$ cat config.mk
export PLATFORM = asap7
export DESIGN_NAME = adpll_ctrl
export DESIGN_NICKNAME = d
export VERILOG_FILES = /design/src/rtl/adpll_ctrl.sv
export SDC_FILE = /design/constraint.sdc
export NUM_CORES = 1
export LEC_CHECK = 0
export BUFFER_PORTS_ARGS = -buffer_cell BUFx4_ASAP7_75t_R
export CAP_MARGIN = 20
export CELL_PAD_IN_SITES_DETAIL_PLACEMENT = 2
export CELL_PAD_IN_SITES_GLOBAL_PLACEMENT = 2
export CORE_AREA = 1 1 12.9 13.1
export CORNER = WC
export DETAILED_ROUTE_END_ITERATION = 12
export DIE_AREA = 0 0 13.9 14.1
export PLACE_DENSITY_LB_ADDON = 0.1
export SYNTH_ARGS = -nofsm -noshare
export SYNTH_HDL_FRONTEND = slang
export SYNTH_SLANG_ARGS = --single-unit
$ cat constraint.sdc
# times in ps, capacitances in fF
create_clock -name REF_CLK -period 1550 [get_ports REF_CLK]
set_clock_uncertainty 10 [all_clocks]
set_input_delay 465 -clock REF_CLK [delete_from_list [all_inputs] [get_ports REF_CLK]]
set_output_delay 465 -clock REF_CLK [all_outputs]
set_load 3 [all_outputs]
$ cat src/rtl/adpll_ctrl.sv
// adpll_ctrl: ADPLL DCO code slew controller with lock tracking and period reporting.
module adpll_ctrl #(
  parameter int SPEED_W     = 10,
  parameter int SLEW        = 16,
  parameter int LOCK_CYCLES = 10,
  parameter int INIT_CODE   = 0,
  parameter int BASE_PS     = 900,
  parameter int STEP_PS     = 10,
  parameter int PER_W       = 16
) (
  input  logic               REF_CLK,
  input  logic               RESET,
  input  logic [SPEED_W-1:0] speed_req,
  input  logic               speed_req_valid,
  output logic               speed_req_ready,
  output logic [SPEED_W-1:0] dco_code,
  output logic [PER_W-1:0]   period_ps,
  output logic               ADPLL_LOCK,
  output logic               busy,
  output logic               lock_lost
);
  localparam int CW = $clog2(LOCK_CYCLES + 1);
  // a slew wider than the code range can never be the limiting term
  localparam int SL = (SLEW > 2**SPEED_W - 1) ? 2**SPEED_W - 1 : SLEW;
  typedef enum logic [1:0] {HOLD, RAMP, LOCKED} state_t;
  state_t             state;
  logic [SPEED_W-1:0] target;
  logic [CW-1:0]      cnt;
  logic [SPEED_W:0]   diff;
  logic [SPEED_W:0]   mag;
  logic [SPEED_W-1:0] step;
  logic [SPEED_W-1:0] next_code;
  logic               accept;
  assign busy            = (state == RAMP);
  assign speed_req_ready = !busy;
  assign period_ps       = PER_W'(BASE_PS) + PER_W'(STEP_PS) * PER_W'(dco_code);
  assign accept          = speed_req_valid && !busy && (speed_req != dco_code);
  always_comb begin
    diff      = {1'b0, target} - {1'b0, dco_code};
    mag       = diff[SPEED_W] ? -diff : diff;
    step      = (mag > (SPEED_W+1)'(SL)) ? SPEED_W'(SL) : mag[SPEED_W-1:0];
    next_code = diff[SPEED_W] ? dco_code - step : dco_code + step;
  end
  always_ff @(posedge REF_CLK or negedge RESET) begin
    if (!RESET) begin
      state      <= HOLD;
      dco_code   <= SPEED_W'(INIT_CODE);
      target     <= SPEED_W'(INIT_CODE);
      cnt        <= '0;
      ADPLL_LOCK <= 1'b0;
      lock_lost  <= 1'b0;
    end else begin
      lock_lost <= 1'b0;
      if (accept) begin
        target     <= speed_req;
        state      <= RAMP;
        cnt        <= '0;
        ADPLL_LOCK <= 1'b0;
        lock_lost  <= (state == LOCKED);
      end else if (state == RAMP) begin
        dco_code <= next_code;
        if (next_code == target) begin
          state <= HOLD;
          cnt   <= '0;
        end
      end else if (state == HOLD) begin
        cnt <= cnt + 1'b1;
        if (cnt + 1'b1 == CW'(LOCK_CYCLES)) begin
          state      <= LOCKED;
          ADPLL_LOCK <= 1'b1;
        end
      end
    end
  end
endmodule

==> results of run 1 <==
## routing by layer
layer | vias up | share of wire (%) | GRT usage (%)
M7 | - | 0 | 0
M6 | 0 | 0 | 0
M5 | 0 | 1.4 | 0.986
M4 | 22 | 4.4 | 1.50
M3 | 140 | 54 | 20.1
M2 | 2377 | 40 | 19.5
M1 | 1548 | - | -
## worst max-delay path: cells and delay by family (launching register included)
family          cells  cell delay [ps]
xor+xnor            1               51
fa+ha+maj           4              292
compound gates      1               36
simple gates        4              172
flops               1              189
buf+inv             4              151
## kinds of logic after synthesis
family          count (synthesis)  synth area share, %
compound gates                122                 28.3
xor+xnor                       52                 15.3
fa+ha+maj                      13                 4.17
buf+inv                        76                 9.39
flops                          28                 19.4
other cells                     2                0.160
simple gates                  139                 23.3
## area by class of cell
class	count	area [um^2]
tie cells	31	1.36
flip-flops and latches	28	10.6
fillers	881	80.3
clock buffers	3	0.306
inverters	42	1.98
repair buffers	44	4.34
well taps	88	2.57
multi-input cells	326	39.0
clock inverters	1	0.0729
## through the flow
| step | instances | setup slack (ps) | hold slack, ps |
|---|---|---|---|
| 2_1_floorplan | 461 | 275 | 74.9 |
| 3_3_place_gp | 559 | 197 | 79.4 |
| 3_5_place_dp | 559 | 191 | 79.5 |
| 4_1_cts | 563 | 91.1 | 78.8 |
| 5_1_grt | 563 | 49.8 | 81.7 |
| 6_report | 563 | 99.4 | 80.3 |
## worst paths after layout
| check | endpoint | depth (start not counted) | slack (ps) | start |
|---|---|---|---|---|
| setup / recovery | period_ps[12] | 14 | 99 | dco_code[3] |
| hold / removal | ADPLL_LOCK | 1 | 80 | ADPLL_LOCK |
| setup reg to reg | dco_code[9] | 23 | 249 | dco_code[0] |
| hold reg to reg | ADPLL_LOCK | 1 | 80 | ADPLL_LOCK |
| max in group asynchronous | dco_code[5] | 1 | 1109 | RESET |
| min in group asynchronous | cnt[2] | 1 | 380 | RESET |
## cells in the mapped netlist, drive strengths merged, types with 8 or more instances
cell type  count
DFFASRHQN     28
OR3           21
NOR2          20
AND2          23
XNOR2         43
OA21          19
FA             8
OA211         10
OR2           11
BUF           34
INV           42
NAND2         25
AO221          8
AND3          17
AO21          32
XOR2           9
## registers in the layout, indices dropped and copies added (netlist names)
name,cells
state,2
cnt,4
target,10
dco_code,10
ADPLL_LOCK,1
lock_lost,1
==> qor.yml, run 1 <==
vias_per_cell: 7.26
hold_violations: 0
rsz0062_at_grt: "false"
synth.largest_area_cell: "DFFASRHQNx1"
cts_buffer_depth: 2
overflow: 0
cts_root_buf: "BUFx4"
hp-class: "flop to flop"
ys_seq_area_share_pct: 19.4
num_io_pins: 43
firstDrtPassIters: 4
layout_commonest_cell: "BUFx4"
dp_hpwl_um: 1130
cts-resized-gates: 0
drt_iter0_drc: 82
coreArea_um2: 140
grt_pass1_vias: 4017
status: "finished clean"
path_max_fanout: 15
required_ps: 1075
die_h_um: 14.1
cp-start-kind: "flop"
async_reset_ff_share_pct: 100
clock-sinks: 28
clk_pin_slew_worst_paths_ps: 48
wirelength_um: 1400
wirelength_m2_um: 556
m3_length_um: 762
nets: 497
max_stage_delay_ps: 189
setup_violations: 0
wl_m4_um: 61
layout_common_cells: "BUFx4, XNOR2x2, INVx1"
synth_top_area_share_pct: 19.4
grt_max_degree: 29
n_antenna_cell: 0
initial_core_util_pct: 39.0
core.rowCount: 44
slew_violations: 0
crit_arrival_ps: 976
drtAntennaViolNets: 0
avgSynthCellArea_um2: 0.127
worstSkewPairLatency_ps: 81
cts_setup_buffers: 0
fin_area_um2: 60.2
synthTopCellsByArea: "DFFASRHQNx1, XNOR2x2, AO21x1"
dieWidth_um: 13.9
wire_per_inst_um: 2.49
final_layout_size_suffix_gt1_share_pct: 42.1
synthCells: 432
place_congestion: 0.562
cts_buffers: 3
yosysUniqueCellTypes: 53
yosys_warnings: 1
ys.flop_type: "DFFASRHQNx1"
postCtsHoldBufs: 0
worst_pin_slew_ps: 248
cp_cell_sequence: "FAx1 -> NAND2x1 -> FAx1 -> INVx1 -> FAx1 -> INVx1 -> OR4x1 -> AND3x1 -> XNOR2x2 -> AND2x2 -> OA21x2 -> FAx1 -> INVx1 -> BUFx4"
postLayoutCoreUtil_pct: 42.9
cap_violations: 0
slew_headroom_pct: 22.7
dieArea_um2: 196
critical_path_class: "flop to output pin"
place_area_um2: 59.9
cts_max_level: 1
cp_common_cell: "FAx1"
track_usage_pct: 8.82
syn_area_um2: 54.8
area_growth_pct: 9.84
critPathSlowestCell: "DFFASRHQNx1"
max_freq_ghz: 0.689
portBuffers: 39
period_minus_slack_ps: 1451
synth-seq-cells: 28
period_share_pct: 93.6
drc: 0
cts_tree: "done"
route.vias.total: 4087
end_kind: "output pin"
tns_ps: 0
grt_first_pass_wirelength_um: 2190
Power of run 1 is left out: the tool's default activity adds up to more than one toggle a clock period on the data nets, which glitch-free logic cannot reach.
==> run 2: changes to the inputs <==
Settings changed: PLACE_DENSITY from default to 0.82, PLACE_DENSITY_LB_ADDON 0.1 to default.
==> qor.yml, run 2 (synthesis gave the netlist of run 1 again) <==
status: "finished clean"
grt_first_pass_wirelength_um: 2160
crit_arrival_ps: 968
max_freq_ghz: 0.693
cp_common_cell: "FAx1"
core.rowCount: 44
slew_headroom_pct: 26.5
coreArea_um2: 140
num_io_pins: 43
initial_core_util_pct: 39.0
grt_pass1_vias: 4094
final_layout_size_suffix_gt1_share_pct: 42.3
period_share_pct: 93.1
required_ps: 1075
cts_setup_buffers: 0
cap_violations: 0
portBuffers: 39
dieWidth_um: 13.9
setup_violations: 0
tns_ps: 0
hp-class: "flop to flop"
layout_common_cells: "BUFx4, XNOR2x2, INVx1"
cts_root_buf: "BUFx4"
area_growth_pct: 10.1
vias_per_cell: 7.45
place_congestion: 0.576
end_kind: "output pin"
grt_max_degree: 29
path_max_fanout: 15
cts_buffers: 3
overflow: 0
track_usage_pct: 8.61
postLayoutCoreUtil_pct: 43.0
wirelength_um: 1360
firstDrtPassIters: 4
cp_top_family: "adder cells"
n_antenna_cell: 0
fin_area_um2: 60.4
wire_per_inst_um: 2.41
slew_violations: 0
dp_hpwl_um: 1100
worstSkewPairLatency_ps: 84
rsz0062_at_grt: "false"
clock-sinks: 28
cp_cell_sequence: "FAx1 -> NAND2x1 -> FAx1 -> INVx1 -> FAx1 -> INVx1 -> OR4x1 -> AND3x1 -> XNOR2x2 -> AND2x2 -> OA21x2 -> FAx1 -> INVx1 -> BUFx4"
dieArea_um2: 196
drt_iter0_drc: 70
period_minus_slack_ps: 1443
reg.largest.list: "dco_code (10), target (10), cnt (4)"
hold_ws_ps: 78.8
path_buf_inv: 4
nets: 499
die_h_um: 14.1
cts_buffer_depth: 2
critPathSlowestCell: "DFFASRHQNx1"
route.vias.total: 4211
place_area_um2: 60.0
drc: 0
worst_pin_slew_ps: 235
clk_pin_slew_worst_paths_ps: 50
layout_commonest_cell: "BUFx4"
cts_max_level: 1
cts_tree: "done"
critical_path_class: "flop to output pin"
postCtsHoldBufs: 0
hold_violations: 0
max_stage_delay_ps: 187
cp-start-kind: "flop"
cts-resized-gates: 0
drtAntennaViolNets: 0
-- run 2: final timing paths --
kind                              from       endpoint  slack [ps]  depth (start not counted)
setup reg to reg           dco_code[0]    dco_code[9]         252                         23
hold / removal              ADPLL_LOCK     ADPLL_LOCK          79                          1
setup / recovery           dco_code[3]  period_ps[12]         107                         14
min in group asynchronous        RESET         cnt[1]         379                          1
hold reg to reg             ADPLL_LOCK     ADPLL_LOCK          79                          1
max in group asynchronous        RESET      target[9]        1112                          1
-- run 2: per-layer routing --
layer,global-route usage (%),routed length (um),vias to the layer above
M5,0.943,17,0
M2,18.9,541,2481
M7,0,0,-
M3,19.8,738,152
M6,0,0,0
M4,1.42,61,25
M1,-,-,1553
-- run 2: final cells by class --
cell class | count | area [um^2]
repair buffers | 46 | 4.49
multi-input cells | 326 | 39.0
inverters | 42 | 1.98
flip-flops and latches | 28 | 10.6
tie cells | 31 | 1.36
clock buffers | 3 | 0.306
well taps | 88 | 2.57
fillers | 911 | 80.1
clock inverters | 1 | 0.0729
-- run 2: stage by stage --
| stage | setup slack, ps | std cells |
|---|---|---|
| 2_1_floorplan | 275 | 461 |
| 3_3_place_gp | 217 | 561 |
| 3_5_place_dp | 208 | 561 |
| 4_1_cts | 107 | 565 |
| 5_1_grt | 57.4 | 565 |
| 6_report | 107 | 565 |
Power of run 2 is left out for the same reason.
==> run 3: changes to the inputs <==
Settings changed: ABC_AREA from default to 1.
==> qor.yml, run 3 <==
worstHoldPathCells: 2
rr_worst_depth: 26
route.vias.total: 3617
ys.flop_type: "DFFASRHQNx1"
rsz0062_at_grt: "false"
required_ps: 1075
track_usage_pct: 7.34
cp_cell_sequence: "INVx1 -> NAND2x1 -> FAx1 -> NAND2x1 -> FAx1 -> INVx1 -> FAx1 -> INVx1 -> AND3x1 -> INVx1 -> OAI21x1 -> NOR2x1 -> FAx1 -> INVx1 -> BUFx4"
synth-seq-cells: 28
clock-sinks: 28
dp_hpwl_um: 977
postLayoutCoreUtil_pct: 42.3
wirelength_um: 1120
critical_path_class: "flop to output pin"
dieArea_um2: 196
portBuffers: 39
grt_first_pass_wirelength_um: 1850
grt_pass1_vias: 3837
worstSkewPairLatency_ps: 81
drtAntennaViolNets: 0
layout_common_cells: "INVx1, NOR2x1, NAND2x1"
max_freq_ghz: 0.710
cts_buffer_depth: 2
async_reset_ff_share_pct: 100
initial_core_util_pct: 38.2
clk_pin_slew_worst_paths_ps: 45
firstDrtPassIters: 3
slew_violations: 0
place_area_um2: 59.1
grt_max_degree: 29
cp-start-kind: "flop"
end_kind: "output pin"
period_minus_slack_ps: 1409
vias_per_cell: 6.10
core.rowCount: 44
drt_iter0_drc: 44
multiInputGateArea_um2: 36.2
hold_violations: 0
tns_ps: 0
regArea_um2: 10.6
crit_arrival_ps: 934
cts_buffers: 3
critPathSlowestCell: "DFFASRHQNx1"
cts_setup_buffers: 0
cp_common_cell: "INVx1"
cts-resized-gates: 0
slew_headroom_pct: 33.7
yosysUniqueCellTypes: 45
area_growth_pct: 10.9
synth.largest_area_cell: "DFFASRHQNx1"
path_buf_inv: 6
path_max_fanout: 11
netlist_top_cells_count: "INVx1, NOR2x1, NAND2x1, XOR2x2, AO21x1"
cp_top_family: "adder cells"
dieWidth_um: 13.9
n_antenna_cell: 0
cts_root_buf: "BUFx4"
coreArea_um2: 140
synth.most_common_cell: "INVx1"
status: "finished clean"
num_io_pins: 43
synthCells: 450
avgSynthCellArea_um2: 0.119
place_congestion: 0.528
crit_cells: 15
max_stage_delay_ps: 182
worst_pin_slew_ps: 212
cap_violations: 0
die_h_um: 14.1
nets: 527
synth_top_area_share_pct: 19.8
cts_max_level: 1
overflow: 0
syn_area_um2: 53.6
postCtsHoldBufs: 0
fin_area_um2: 59.5
setup_violations: 0
fill_cells: 927
synthTopCellsByArea: "DFFASRHQNx1, XOR2x2, NOR2x1"
layout_commonest_cell: "INVx1"
cts_tree: "done"
ys_seq_area_share_pct: 19.8
period_share_pct: 90.9
hp-class: "flop to flop"
drc: 0
wire_per_inst_um: 1.89
reg.largest.list: "dco_code (10), target (10), cnt (4)"
final_layout_size_suffix_gt1_share_pct: 30.1
yosys_warnings: 1
==> run 3: final timing paths <==
path / from / end / slack (ps)
worst max register to register: dco_code[1] / dco_code[9] / 339
worst min register to register: ADPLL_LOCK / ADPLL_LOCK / 98
min in group asynchronous: RESET / cnt[1] / 384
worst max-delay path: dco_code[2] / period_ps[12] / 141
worst min-delay path: ADPLL_LOCK / ADPLL_LOCK / 98
max in group asynchronous: RESET / dco_code[4] / 1113
==> run 3: kinds of logic (layout without fill, tap and decap cells) <==
family,after synthesis,after routing,share of synthesized area (%)
AOI/OAI and AO/OA,94,94,18.9
xor gates and xnor gates,58,58,17.5
adders and majority gates,10,10,3.53
buffers and inverters,104,130,12.5
DFF,28,28,19.8
other,2,31,0.163
and+or+nand+nor,154,154,27.6
==> run 3: tightest hold or removal path: stages, from the launching register on <==
cell and delay (ps):
DFFASRHQNx1 84, INVx1 17, OA21x2 37
==> run 3: per-stage QoR <==
stage | instances | worst slack (ps) | hold WS (ps)
after floorplan | 479 | 344 | 97.1
after global placement | 589 | 261 | 97.8
after detailed placement | 589 | 230 | 97.6
after CTS | 593 | 127 | 98.1
after global routing | 593 | 70.7 | 101
final | 593 | 141 | 97.8
==> run 3: layout make-up <==
class	instances	area share, %
multi-input cells	316	60.9
flip-flops and latches	28	17.8
inverters	85	7.06
repair buffers	41	6.94
well taps	88	4.31
tie cells	31	2.28
clock buffers	3	0.515
clock inverters	1	0.123
==> run 3: metal layers <==
layer / up-vias / wire length (um) / GRT usage (%)
M7: - / 0 / 0
M6: 0 / 0 / 0
M5: 0 / 30 / 1.61
M4: 39 / 42 / 0.809
M3: 105 / 626 / 17.5
M2: 2042 / 425 / 15.1
M1: 1431 / - / -
Power of run 3 is left out for the same reason.
